File: src/rtl/obi_dcache_bridge_if.sv
// OBI data-port bundle between the CPU and the dcache bridge.
// master = CPU side, slave = bridge side.
interface obi_dcache_bridge_if #(
  parameter int ADDR_W = 32,
  parameter int DATA_W = 32
);
  localparam int BE_W = DATA_W / 8;

  logic              req;
  logic              gnt;
  logic              we;
  logic [BE_W-1:0]   be;
  logic [ADDR_W-1:0] addr;
  logic [DATA_W-1:0] wdata;
  logic              rvalid;
  logic [DATA_W-1:0] rdata;
  logic              err;

  modport master (
    output req, we, be, addr, wdata,
    input  gnt, rvalid, rdata, err
  );

  modport slave (
    input  req, we, be, addr, wdata,
    output gnt, rvalid, rdata, err
  );
endinterface

File: src/rtl/obi_dcache_bridge.sv
// OBI to dcache_core bridge: tagged outstanding requests, in-order retire,
// drain-then-flush sequencer. Perf counters under DCACHE_BRIDGE_PERF_EN.
module obi_dcache_bridge #(
  parameter int ADDR_W = 32,
  parameter int DATA_W = 32,
  parameter int TAG_W = 11,
  parameter int MAX_OUT = 4,
  parameter logic [ADDR_W-1:0] CACHE_LIMIT = ADDR_W'(32'h8000_0000)
) (
  input  logic                clk_i,
  input  logic                rst_i,
  obi_dcache_bridge_if.slave  obi,
  output logic [ADDR_W-1:0]   mem_addr_o,
  output logic [DATA_W-1:0]   mem_data_wr_o,
  output logic                mem_rd_o,
  output logic [DATA_W/8-1:0] mem_wr_o,
  output logic                mem_cacheable_o,
  output logic [TAG_W-1:0]    mem_req_tag_o,
  output logic                mem_flush_o,
  output logic                mem_invalidate_o,
  output logic                mem_writeback_o,
  input  logic                mem_accept_i,
  input  logic                mem_ack_i,
  input  logic                mem_error_i,
  input  logic [TAG_W-1:0]    mem_resp_tag_i,
  input  logic [DATA_W-1:0]   mem_data_rd_i,
  input  logic                flush_req_i,
  output logic                flush_done_o,
  output logic                protocol_err_o,
  output logic [31:0]         perf_req_cnt_o,
  output logic [31:0]         perf_stall_cnt_o
);
  localparam int PW = $clog2(MAX_OUT);
  localparam int CW = PW + 1;

  typedef enum logic [1:0] {IDLE, DRAIN, FLUSH, DONE} state_t;

  state_t            state;
  logic [PW-1:0]     wr_ptr;
  logic [PW-1:0]     rd_ptr;
  logic [CW-1:0]     cnt;
  logic [MAX_OUT-1:0] slot_vld;
  logic [DATA_W-1:0] slot_data [MAX_OUT];
  logic              slot_err  [MAX_OUT];

  logic              rvalid_q;
  logic [DATA_W-1:0] rdata_q;
  logic              err_q;
  logic              done_q;
  logic              perr_q;

  logic              can_issue;
  logic              grant;
  logic [PW-1:0]     tag_lo;
  logic [PW-1:0]     rel;
  logic              tag_hi_ok;
  logic              in_win;
  logic              ack_ok;
  logic              bypass;
  logic              retire;

  assign can_issue = (state == IDLE) && (cnt < CW'(MAX_OUT));
  assign grant     = obi.req & can_issue & mem_accept_i;

  assign obi.gnt    = grant;
  assign obi.rvalid = rvalid_q;
  assign obi.rdata  = rdata_q;
  assign obi.err    = err_q;

  assign mem_rd_o  = obi.req & ~obi.we & can_issue;
  assign mem_wr_o  = (obi.req & obi.we & can_issue) ? obi.be : '0;
  assign mem_addr_o    = obi.addr;
  assign mem_data_wr_o = obi.wdata;
  assign mem_req_tag_o = TAG_W'(wr_ptr);
  assign mem_cacheable_o  = obi.addr < CACHE_LIMIT;
  assign mem_flush_o      = state == FLUSH;
  assign mem_invalidate_o = 1'b0;
  assign mem_writeback_o  = 1'b0;
  assign flush_done_o     = done_q;
  assign protocol_err_o   = perr_q;

  // An ack is legal only for a tag inside the in-flight window
  // [rd_ptr, rd_ptr+cnt) whose slot has not been filled yet.
  assign tag_lo    = mem_resp_tag_i[PW-1:0];
  assign tag_hi_ok = (mem_resp_tag_i >> PW) == '0;
  assign rel       = tag_lo - rd_ptr;
  assign in_win    = CW'(rel) < cnt;
  assign ack_ok    = mem_ack_i & tag_hi_ok & in_win & ~slot_vld[tag_lo];
  assign bypass    = ack_ok & (tag_lo == rd_ptr);
  assign retire    = slot_vld[rd_ptr] | bypass;

  always_ff @(posedge clk_i) begin
    if (rst_i) begin
      state    <= IDLE;
      wr_ptr   <= '0;
      rd_ptr   <= '0;
      cnt      <= '0;
      slot_vld <= '0;
      rvalid_q <= 1'b0;
      rdata_q  <= '0;
      err_q    <= 1'b0;
      done_q   <= 1'b0;
      perr_q   <= 1'b0;
    end else begin
      if (grant) wr_ptr <= wr_ptr + 1'b1;
      if (retire) rd_ptr <= rd_ptr + 1'b1;
      cnt <= cnt + CW'(grant) - CW'(retire);
      if (ack_ok & ~bypass) slot_vld[tag_lo] <= 1'b1;
      if (retire) slot_vld[rd_ptr] <= 1'b0;
      rvalid_q <= retire;
      if (retire) begin
        rdata_q <= slot_vld[rd_ptr] ? slot_data[rd_ptr] : mem_data_rd_i;
        err_q   <= slot_vld[rd_ptr] ? slot_err[rd_ptr] : mem_error_i;
      end
      perr_q <= perr_q | (mem_ack_i & ~ack_ok);
      done_q <= 1'b0;
      unique case (state)
        IDLE:  if (flush_req_i) state <= DRAIN;
        DRAIN: if (cnt == '0 && !retire) state <= FLUSH;
        FLUSH: if (mem_accept_i) begin
          state  <= DONE;
          done_q <= 1'b1;
        end
        DONE:  state <= IDLE;
        default: state <= IDLE;
      endcase
    end
  end

  always_ff @(posedge clk_i) begin
    if (ack_ok & ~bypass) begin
      slot_data[tag_lo] <= mem_data_rd_i;
      slot_err[tag_lo]  <= mem_error_i;
    end
  end

`ifdef DCACHE_BRIDGE_PERF_EN
  logic [31:0] preq_q;
  logic [31:0] pstall_q;

  always_ff @(posedge clk_i) begin
    if (rst_i) begin
      preq_q   <= '0;
      pstall_q <= '0;
    end else begin
      if (grant) preq_q <= preq_q + 32'd1;
      if (obi.req & ~grant) pstall_q <= pstall_q + 32'd1;
    end
  end

  assign perf_req_cnt_o   = preq_q;
  assign perf_stall_cnt_o = pstall_q;
`else
  assign perf_req_cnt_o   = '0;
  assign perf_stall_cnt_o = '0;
`endif
endmodule

File: src/flat_wrapper.sv
// flat-port wrapper written by rule: the top's interface ports become plain ports
module obi_dcache_bridge_flat 
#(
  parameter int ADDR_W = 32,
  parameter int DATA_W = 32,
  parameter int TAG_W = 11,
  parameter int MAX_OUT = 4,
  parameter logic [ADDR_W-1:0] CACHE_LIMIT = ADDR_W'(32'h8000_0000)
)
  (clk_i, rst_i, mem_addr_o, mem_data_wr_o, mem_rd_o, mem_wr_o, mem_cacheable_o, mem_req_tag_o, mem_flush_o, mem_invalidate_o, mem_writeback_o, mem_accept_i, mem_ack_i, mem_error_i, mem_resp_tag_i, mem_data_rd_i, flush_req_i, flush_done_o, protocol_err_o, perf_req_cnt_o, perf_stall_cnt_o, obi_req, obi_we, obi_be, obi_addr, obi_wdata, obi_gnt, obi_rvalid, obi_rdata, obi_err);
  obi_dcache_bridge_if #(.ADDR_W(ADDR_W), .DATA_W(DATA_W)) obi_i ();
  input  logic clk_i;
  input  logic rst_i;
  output logic [ADDR_W-1:0] mem_addr_o;
  output logic [DATA_W-1:0] mem_data_wr_o;
  output logic mem_rd_o;
  output logic [DATA_W/8-1:0] mem_wr_o;
  output logic mem_cacheable_o;
  output logic [TAG_W-1:0] mem_req_tag_o;
  output logic mem_flush_o;
  output logic mem_invalidate_o;
  output logic mem_writeback_o;
  input  logic mem_accept_i;
  input  logic mem_ack_i;
  input  logic mem_error_i;
  input  logic [TAG_W-1:0] mem_resp_tag_i;
  input  logic [DATA_W-1:0] mem_data_rd_i;
  input  logic flush_req_i;
  output logic flush_done_o;
  output logic protocol_err_o;
  output logic [31:0] perf_req_cnt_o;
  output logic [31:0] perf_stall_cnt_o;
  input wire logic [$bits(obi_i.req)-1:0] obi_req;
  input wire logic [$bits(obi_i.we)-1:0] obi_we;
  input wire logic [$bits(obi_i.be)-1:0] obi_be;
  input wire logic [$bits(obi_i.addr)-1:0] obi_addr;
  input wire logic [$bits(obi_i.wdata)-1:0] obi_wdata;
  output wire logic [$bits(obi_i.gnt)-1:0] obi_gnt;
  output wire logic [$bits(obi_i.rvalid)-1:0] obi_rvalid;
  output wire logic [$bits(obi_i.rdata)-1:0] obi_rdata;
  output wire logic [$bits(obi_i.err)-1:0] obi_err;
  assign obi_i.req = obi_req;
  assign obi_i.we = obi_we;
  assign obi_i.be = obi_be;
  assign obi_i.addr = obi_addr;
  assign obi_i.wdata = obi_wdata;
  assign obi_gnt = obi_i.gnt;
  assign obi_rvalid = obi_i.rvalid;
  assign obi_rdata = obi_i.rdata;
  assign obi_err = obi_i.err;
  obi_dcache_bridge #(.ADDR_W(ADDR_W), .DATA_W(DATA_W), .TAG_W(TAG_W), .MAX_OUT(MAX_OUT), .CACHE_LIMIT(CACHE_LIMIT)) u_core (.clk_i(clk_i), .rst_i(rst_i), .obi(obi_i), .mem_addr_o(mem_addr_o), .mem_data_wr_o(mem_data_wr_o), .mem_rd_o(mem_rd_o), .mem_wr_o(mem_wr_o), .mem_cacheable_o(mem_cacheable_o), .mem_req_tag_o(mem_req_tag_o), .mem_flush_o(mem_flush_o), .mem_invalidate_o(mem_invalidate_o), .mem_writeback_o(mem_writeback_o), .mem_accept_i(mem_accept_i), .mem_ack_i(mem_ack_i), .mem_error_i(mem_error_i), .mem_resp_tag_i(mem_resp_tag_i), .mem_data_rd_i(mem_data_rd_i), .flush_req_i(flush_req_i), .flush_done_o(flush_done_o), .protocol_err_o(protocol_err_o), .perf_req_cnt_o(perf_req_cnt_o), .perf_stall_cnt_o(perf_stall_cnt_o));
endmodule
File: config.mk
export PLATFORM = asap7
export DESIGN_NAME = obi_dcache_bridge_flat
export DESIGN_NICKNAME = d
export VERILOG_FILES = /design/src/rtl/obi_dcache_bridge_if.sv /design/src/rtl/obi_dcache_bridge.sv /design/src/flat_wrapper.sv
export SDC_FILE = /design/constraint.sdc
export NUM_CORES = 1
export LEC_CHECK = 0
export BUFFER_PORTS_ARGS = -buffer_cell BUFx2_ASAP7_75t_R
export CORE_MARGIN = 1
export CORE_UTILIZATION = 45
export CORNER = BC
export CTS_CLUSTER_DIAMETER = 5
export CTS_CLUSTER_SIZE = 20
export DETAILED_ROUTE_END_ITERATION = 12
export PLACE_DENSITY = 0.79
export SLEW_MARGIN = 20
export SYNTH_ARGS = -nofsm -noshare
export SYNTH_HDL_FRONTEND = slang
export SYNTH_SLANG_ARGS = --single-unit
File: constraint.sdc
# times in ps, capacitances in fF
create_clock -name clk_i -period 540 [get_ports clk_i]
set_input_delay 54 -clock clk_i [delete_from_list [all_inputs] [get_ports clk_i]]
set_output_delay 54 -clock clk_i [all_outputs]
set_load 1 [all_outputs]
======== Yosys cells after proc, flatten, opt, wreduce, memory -nomap -nowiden ========
Memories as Yosys holds them, arrays and structs flattened. A register that Yosys moved wholly into a read port is not among the register bits.
Cells that the tools add are included.
storage, ports and cells
  bits in registers ....................... 49
  memory bits (writable) .................. 132
  output and inout bits ................... 185
  logic and storage cells ................. 88
  memories ................................ 2
memory list
  name              words  width  read ports  clocked after Yosys merged registers in  wr ports  line                     text
  u_core.slot_data  4      32     1           1                                        1         obi_dcache_bridge.sv:43  logic [DATA_W-1:0] slot_data [MAX_OUT];
  u_core.slot_err   4      1      1           1                                        1         obi_dcache_bridge.sv:44  logic slot_err [MAX_OUT];
operators by class
  add/subtract/negate cells ............... 5
  magnitude comparators ................... 7
  equal/unequal tests ..................... 7
  mux-type cells .......................... 25
  bitwise gates (word level) .............. 22
  reductions and logical operators ........ 10
operators with widths
  cell                  count
  $lt 32x32->1 const B  1
  $mux 32               1
  $mux 4                4
  $mux 2                7
  $and 1x1->1           12
  $logic_not 11->1      1
  $mux 1                8
  $pmux 2 s4            1
  $lt 2x3->1 const B    2
  $not 1->1             5
  $add 2x1->2 const B   2
  $and 4x4->4           1
  $bmux 1 s2            2
  $demux 1 s2           2
  $eq 2x2->1 const B    2
  $ge 2x1->1 const B    2
  $logic_and 1x1->1     4
  $ne 2x1->1 const B    2
  $not 4->4             1
  $or 4x4->4            1
  $add 3x1->3           1
  $logic_not 3->1       1
  $lt 2x3->1            1
  $lt 3x3->1 const B    1
  other kinds (10)      11

======== Depth between registers and ports, before layout ========
Gate-level depths: netlist of the first run.
  depth in word-level cells ............... 11
  mapped depth ............................ 13
  gate-level depth less buffers ........... 10

======== Worst setup path before layout of the first run ========
No wires, ideal clock.
  path type ............................... input port to flip-flop
  from .................................... input port mem_resp_tag_i[7]
  to ...................................... register u_core.cnt[2]
  setup time .............................. 15.1 ps
  arrival ................................. 311.0 ps
  data required time ...................... 524.9 ps
  path slack .............................. 213.9 ps
  cell stages on the path ................. 12
  path through ............................ OR4x1 -> OR3x1 -> OR5x1 -> BUFx3 -> OA31x2 -> BUFx3 -> BUFx3 -> OR2x2 -> FAx1 -> XNOR2x2 -> XNOR2x2 -> AND2x2
between the ends
  cells in the longest elaborated chain, start to end .. 7
ends and longest elaborated chain
  item                      line                      text
  from (decl)               flat_wrapper.sv:26        input logic [TAG_W-1:0] mem_resp_tag_i;
  $logic_not 11->1          obi_dcache_bridge.sv:85   assign tag_hi_ok = (mem_resp_tag_i >> PW) == '0;
  $and 1x1->1 (3 in a row)  obi_dcache_bridge.sv:88   assign ack_ok = mem_ack_i & tag_hi_ok & in_win & ~slot_vld[tag_lo];
  $and 1x1->1               obi_dcache_bridge.sv:89   assign bypass = ack_ok & (tag_lo == rd_ptr);
  $or 1x1->1                obi_dcache_bridge.sv:90   assign retire = slot_vld[rd_ptr] | bypass;
  $sub 3x1->3               obi_dcache_bridge.sv:107  cnt <= cnt + CW'(grant) - CW'(retire);
  to (signal assigned)      obi_dcache_bridge.sv:107
  to (decl)                 obi_dcache_bridge.sv:41   logic [CW-1:0] cnt;
No other way between the ends.
A chain may end at the register's enable or synchronous reset.

======== Worst setup path in the final report of the first run ========
  from .................................... register u_core.rd_ptr[1]
  to ...................................... memory u_core.slot_data[2][28]
between the ends
  cells in the longest elaborated chain, start to end .. 9
  elaborated cells on any way between the ends .. 10
ends and longest elaborated chain
  item                              line                      text
  from (decl)                       obi_dcache_bridge.sv:40   logic [PW-1:0] rd_ptr;
  from (signal assigned)            obi_dcache_bridge.sv:106  if (retire) rd_ptr <= rd_ptr + 1'b1;
  $sub 2x2->2                       obi_dcache_bridge.sv:86   assign rel = tag_lo - rd_ptr;
  $lt 2x3->1                        obi_dcache_bridge.sv:87   assign in_win = CW'(rel) < cnt;
  $and 1x1->1 (2 in a row)          obi_dcache_bridge.sv:88
  $and 1x1->1                       obi_dcache_bridge.sv:89
  $not 1->1                         obi_dcache_bridge.sv:131  if (ack_ok & ~bypass) begin
  $and 1x1->1 (*)                   obi_dcache_bridge.sv:131
  $mux 1 (*)                        obi_dcache_bridge.sv:131
  $mux 1 (implied by the code) (*)  obi_dcache_bridge.sv:132  slot_data[tag_lo] <= mem_data_rd_i;
  to (decl)                         obi_dcache_bridge.sv:43
Every way passes the cells marked *; elsewhere a longest branch is shown, timed or not.

==> run metrics, run 1 <==
outcome=complete, no violations; DR iter-0 viols=200; ANT cells=0; Antenna Violating Nets Remaining=0; WL per Instance=1.924 um; cell taking the most area after synthesis=DFFHQNx1; Synth top area share=37.83%; register area=53.39 sq um; Int Power=0.7970 mW; Placer Congestion=0.5345; largest cells by area after synthesis=DFFHQNx1 38%, NAND2x1 17%, OA21x2 10%; IO Pins=304; clock power share=45.4%; via count=9025; Crit path top cell by count=OA21x2; Worst R2R Start=u_core.rd_ptr[1]$_SDFFE_PP0P_; share of cells above drive strength 1=31.90%; max incr delay on CP=77 ps; worst vdd ir=0.002486 V; Req. time, crit path=593 ps; drt drc=0; Crit path max-delay family=simple AND/OR/NAND/NOR gates; routed length on M4=253 um; global-route wire length before repair=3959 um; Die X=19.71 um; crit start category=register; M3 WL=1128 um; Die Ht=19.71 um; sequential share of the synthesized area=37.83%; Synth Register Bits=183; Skew-Pair Late Insertion Delay=64 ps; crit share post-route=65.10%; Syn. warnings=1; Setup crit end kind=register; Logic pwr share=4.6%; CTS clk-pin slew, worst paths=17 ps; RSZ-0062 raised after global routing=no; reg2reg setup slack=188 ps; Multi-input gate area=64.91 sq um; cell area after synthesis=141.1 sq um; row cnt=65; top sig layer=M6; clock root cell=BUFx4; Via density=6.964; post-synthesis average cell area=0.1207 sq um; core area=309.9 sq um; Post-DP HPWL=1580 um; largest net degree at the start of global routing=74; hold path startpoint=mem_data_rd_i[13]; I/O Buffers=102; area delta synth->final=2.697%; fillers=1575; final hold slack=9.654 ps; crit path launch=u_core.rd_ptr[1]$_SDFFE_PP0P_; initial core utilization=45.52%; WL M2=950 um; TritonCTS Sinks=183; Max Fanout on Critical Path=36; global route total overflow=0; Max Cap Viol=0; die outline area=388.3 sq um; Post-Syn Instances=1169; DRT Wirelength=2493 um; Fin. Hold Viols=0; Clock Skew=5.077 ps; net total in the final layout=1274; setup tns final=0 ps; TritonCTS clock tree=done; top achievable clock speed=2.845 GHz; worst min path class=input port to register; Detailed Routing Iterations Pass 1=4; Netlist cell types=33; Slowest-stage cell, CP=OR5x2; switch share=22.28%; vias in the first global route=8472; Bufs on Longest Clock Path=2; number of buffers and inverters on the critical path=1; CTS buffer count=17; Final Slew Violations=0; Setup Crit Path Kind=register to register; Leakage=102.1 nW; Tot GR Track Use=7.721%; H-tree levels=4; PwrDens=7078 nW/um^2; CP arrival=405 ps; CP Cell Sequence=XOR2x2, AO32x1, OA21x2, OR5x2, BUFx3, NAND2x1, OA21x2; Reg power frac=50.1%; transition time of the tightest slew-check pin=246.0 ps; P_sw=0.2284 mW; time the worst path needs with I/O delays and setup=351.5 ps; count of final setup violators=0; slew margin rel.=23.13%
## sequential cells by signal, indices dropped and copies added (netlist names), 2 cells and up, named ones only
| name | flops |
|---|---|
| u_core.slot_data | 128 |
| u_core.wr_ptr | 2 |
| u_core.rd_ptr | 2 |
| u_core.slot_err | 4 |
| u_core.obi.rdata | 32 |
| u_core.state | 2 |
| u_core.cnt | 3 |
| u_core.slot_vld | 4 |
## layout make-up
type                       count  area share (%)
clock inverter                 6          0.5334
tap                          130           2.616
inverter                     122           3.693
sequential                   183           36.85
timing repair buffer         111           5.746
tie                           75           2.264
clock buffer                  25           3.492
multi-input combinational    644           44.80
## worst paths after layout
kind | to | cells past startpoint
max | u_core.slot_data[2][28]$_DFFE_PP_ | 7
min | u_core.slot_data[3][13]$_DFFE_PP_ | 2
max reg2reg | u_core.slot_data[2][28]$_DFFE_PP_ | 7
min reg2reg | u_core.slot_vld[3]$_SDFF_PP0_ | 1
## layout by cell type (no fill, tap or decap), drive strengths merged
master   count
NAND2      272
DFFHQN     183
OA21       138
BUF        136
INV        127
TIELO       75
OA211       69
AO21        39
AOI21       35
OAI22       33
AND3        10
AND2         8
NOR2         7
XNOR2        5
OR4          5
OAI21        3
AO221        3
OR3          3
AND4         2
XOR2         2
AOI221       2
OR5          2
AO32         1
OA31         1
OR2          1
NOR3         1
AND5         1
FA           1
CKINVDC      1
## cell usage after synthesis, drive strengths merged
library cell,n
FA,1
INV,122
AOI221,2
AND4,2
AO32,1
NOR3,1
OA211,69
AO21,39
OA21,138
OAI21,3
OR3,3
AO221,3
OR5,2
AND3,10
TIELO,1
OR2,1
AND5,1
OA31,1
AND2,8
BUF,219
NOR2,7
DFFHQN,183
NAND2,272
OAI22,33
AOI21,35
OR4,5
XOR2,2
XNOR2,5
## metrics by stage
stage	instance area, sq um	setup slack (ps)	power, mW	std cells	util, %
global route	144.9	177.2	1.045	1296	46.75
floorplan	144.3	213.9	0.5811	1243	-
CTS	144.8	194.2	1.029	1295	46.73
detailed placement	139.0	176.9	0.5777	1264	44.85
finish	144.9	188.5	1.025	1296	46.75
global placement	139.0	178.3	0.5773	1264	44.85
## power by group through the flow
stage               Clock (mW)  Combinational [mW]  Sequential (mW)
finish                   0.466              0.0467            0.513
global route             0.482              0.0496            0.513
CTS                      0.468              0.0463            0.514
detailed placement           0              0.0463            0.531
global placement             0              0.0459            0.531
floorplan                    0              0.0499            0.531
## worst register-to-register path: cells and delay by family (launching register included)
family,cells,stage delay [ps]
flip-flops,1,69
AO/OA/AOI/OAI,3,68
XOR/XNOR,1,40
buffers and inverters,1,58
AND/OR/NAND/NOR,2,108
## routing by layer
layer | GRT usage (%) | vias up
M7 | 0 | -
M6 | 0.1634 | 0
M5 | 2.853 | 16
M4 | 2.721 | 236
M3 | 15.34 | 463
M2 | 16.72 | 4766
M1 | - | 3544
## logic make-up after synthesis
group                    synth area share, %
buffers and inverters                  16.17
AO/OA/AOI/OAI                          25.50
AND/OR/NAND/NOR                        19.53
flip-flops                             37.83
XOR/XNOR                              0.7958
adder cells (fa/ha/maj)               0.1447
other                                0.03100
## what timing repair did
action	4_1_cts	5_1_grt
setup buffers	0	0
endpoints found under the hold margin	0	1
hold buffers	0	1
gates resized for setup	0	0
Note: power is estimated with default switching activity, not from simulation.
==> run 2: changes to the inputs <==
--- a/config.mk
+++ b/config.mk
@@ -5,6 +5,7 @@
 export SDC_FILE = /design/constraint.sdc
 export NUM_CORES = 1
 export LEC_CHECK = 0
+export ABC_AREA = 1
 export BUFFER_PORTS_ARGS = -buffer_cell BUFx2_ASAP7_75t_R
 export CORE_MARGIN = 1
 export CORE_UTILIZATION = 45
==> constraint.sdc (replaced) <==
# times in ps, capacitances in fF
create_clock -name clk_i -period 340 [get_ports clk_i]
set_input_delay 34 -clock clk_i [delete_from_list [all_inputs] [get_ports clk_i]]
set_output_delay 34 -clock clk_i [all_outputs]
set_load 1 [all_outputs]
==> run 2 against run 1 <==
Effect of this change: final cell count increased by 3.2%; register-to-register slack got worse by 160 ps; via count increased by 4.8%; worst hold slack got worse by 5.6 ps; routed wire length increased by 10%; core utilization increased by 1.7 points; sequential cell count unchanged; combinational power increased to 2.6 times the previous value; area after synthesis decreased by 2.0%; largest cell class unchanged.
==> run metrics, run 2 <==
crit share post-route=90.89%; CP arrival=361 ps; PwrDens=11590 nW/um^2; core area=302.3 sq um; max reg flops=128; Netlist cell types=33; Via density=7.076; vias in the first global route=8611; I/O Buffers=102; crit start category=register; IO Pins=304; number of buffers and inverters on the critical path=2; Leakage=94.89 nW; max incr delay on CP=58 ps; commonest cells after routing, fill and taps aside=332 x AO21x1, 183 x DFFHQNx1, 143 x BUFx2; Tot GR Track Use=8.664%; clock root cell=BUFx4; WL per Instance=2.058 um; outcome=complete, no violations; Post-Syn Instances=1164; Fin. Hold Viols=0; Max Fanout on Critical Path=23; Post-synth top cells=332 x AO21x1, 195 x BUFx2, 183 x DFFHQNx1; CTS clk-pin slew, worst paths=14 ps; Clock Skew=4.585 ps; die outline area=381.3 sq um; TritonCTS clock tree=done; global route total overflow=0; Skew-Pair Late Insertion Delay=65 ps; net total in the final layout=1316; area delta synth->final=5.875%; most frequent cell after synthesis=AO21x1; count of final setup violators=0; worst min path class=input port to register; H-tree levels=4; Synth Register Bits=183; FFs w/ async S/R, synth=0%; Max Cap Viol=0; final non-filler cell total=1337; drt drc=0; WL M2=1043 um; Req. time, crit path=392 ps; top achievable clock speed=3.236 GHz; Antenna Violating Nets Remaining=0; M3 WL=1296 um; cell taking the most area after synthesis=DFFHQNx1; DRT Wirelength=2751 um; Setup Crit Path Kind=register to register; Largest Register=u_core.slot_data; Post-DP HPWL=1775 um; Placer Congestion=0.5435; Syn. warnings=1; DR iter-0 viols=245; post-synthesis average cell area=0.1188 sq um; PostCTS Resize Cnt=0; Crit path max-delay family=simple AND/OR/NAND/NOR gates; sequential share of the synthesized area=38.60%; Setup crit end kind=register; worst vdd ir=0.003991 V; share of cells above drive strength 1=21.01%; slew margin rel.=38.83%; ANT cells=0; transition time of the tightest slew-check pin=195.7 ps; row cnt=64; Final Slew Violations=0; largest net degree at the start of global routing=67; initial core utilization=45.72%; routed length on M4=310 um; RSZ-0062 raised after global routing=no; cell area after synthesis=138.2 sq um; placed cell count=1268; via count=9461; commonest non-fill, non-tap cell in the layout=AO21x1; Bufs on Longest Clock Path=2; Die X=19.53 um; time the worst path needs with I/O delays and setup=309.0 ps; Synth top area share=38.60%; Final Util=48.41%; CTS buffer count=17; TritonCTS Sinks=183; setup tns final=0 ps; Detailed Routing Iterations Pass 1=4; Main synth FF type=DFFHQNx1; Die Ht=19.53 um; Slowest-stage cell, CP=DFFHQNx1; largest cells by area after synthesis=DFFHQNx1 39%, AO21x1 21%, BUFx2 10%; global-route wire length before repair=4332 um; CP Cell Sequence=INVx3, NAND2x2, XNOR2x1, AOI21x1, NOR3x2, NAND2x1, BUFx6f, OAI21x1
[run 2: cell count changes in the layout (fill, tap and decap cells not counted), moves of 6 or more]
cell      change
AO21x1      +293
NAND2x1     -256
OAI21x1     +101
OA21x2       -93
OA211x2      -69
NOR2x1       +47
BUFx2        +40
OAI22x1      -33
AND3x1        -7
BUFx3         +7
INVx1         +7
AOI211x1      +6
[run 2: metrics by stage]
step           worst slack, ps  hold slack, ps  total power, mW  instance area (sq um)
3_5_place_dp             41.22           41.41           0.9619                  137.7
5_1_grt                  26.12           2.985            1.729                  146.4
4_1_cts                  44.42           2.783            1.699                  146.4
2_1_floorplan            93.71           34.01           0.9716                  141.5
3_3_place_gp             46.79           41.90           0.9608                  137.7
6_report                 30.97           4.071            1.696                  146.4
[run 2: kinds of logic (layout without fill, tap and decap cells)]
group | count (synthesis) | after routing | share of synthesized area [%]
flops | 183 | 183 | 38.60
xor+xnor | 3 | 3 | 0.3692
fa+ha+maj | 1 | 1 | 0.1477
buf+inv | 352 | 323 | 16.53
simple gates | 95 | 95 | 6.866
other cells | 1 | 75 | 0.03164
compound gates | 529 | 529 | 37.45
[run 2: worst paths after layout]
| path | from | end | slack (ps) | cells past startpoint |
|---|---|---|---|---|
| worst max register to register | u_core.rd_ptr[0]$_SDFFE_PP0P_ | u_core.slot_data[1][22]$_DFFE_PP_ | 31 | 8 |
| worst min-delay path | mem_data_rd_i[19] | u_core.slot_data[0][19]$_DFFE_PP_ | 4 | 4 |
| worst max-delay path | u_core.rd_ptr[0]$_SDFFE_PP0P_ | u_core.slot_data[1][22]$_DFFE_PP_ | 31 | 8 |
| worst min register to register | u_core.slot_vld[1]$_SDFF_PP0_ | u_core.slot_vld[1]$_SDFF_PP0_ | 42 | 1 |
[run 2: layer usage]
layer / track usage [%] / vias up / part of all wire, %
M6: 0.1652 / 0 / 0.11
M7: 0 / - / 0
M4: 2.636 / 189 / 11
M1: - / 3688 / -
M3: 16.86 / 660 / 47
M2: 20.44 / 4904 / 38
M5: 2.264 / 20 / 3.5
[run 2: final cells by class]
cell class / count / area (sq um)
clock buffers: 26 / 5.205
fillers: 1491 / 156.0
well taps: 128 / 3.732
tie cells: 75 / 3.281
inverters: 134 / 6.022
clock inverters: 6 / 0.7727
multi-input cells: 628 / 61.98
flip-flops and latches: 183 / 53.36
repair buffers: 157 / 12.00
[run 2: timing repair]
| action | in CTS | in global routing |
|---|---|---|
| setup buffers | 0 | 0 |
| hold endpoints to repair | 103 | 0 |
| hold buffers | 37 | 0 |
[run 2: tightest hold or removal path, cell delays in order]
cell,delay (ps)
BUFx2,11
BUFx2,12
INVx1,16
OAI21x1,8
[run 2: power breakdown]
group          leakage [nW]  internal (mW)  switching (mW)
clock network          5.36          0.436           0.316
logic                  63.5         0.0473          0.0735
registers              26.0          0.818         0.00558
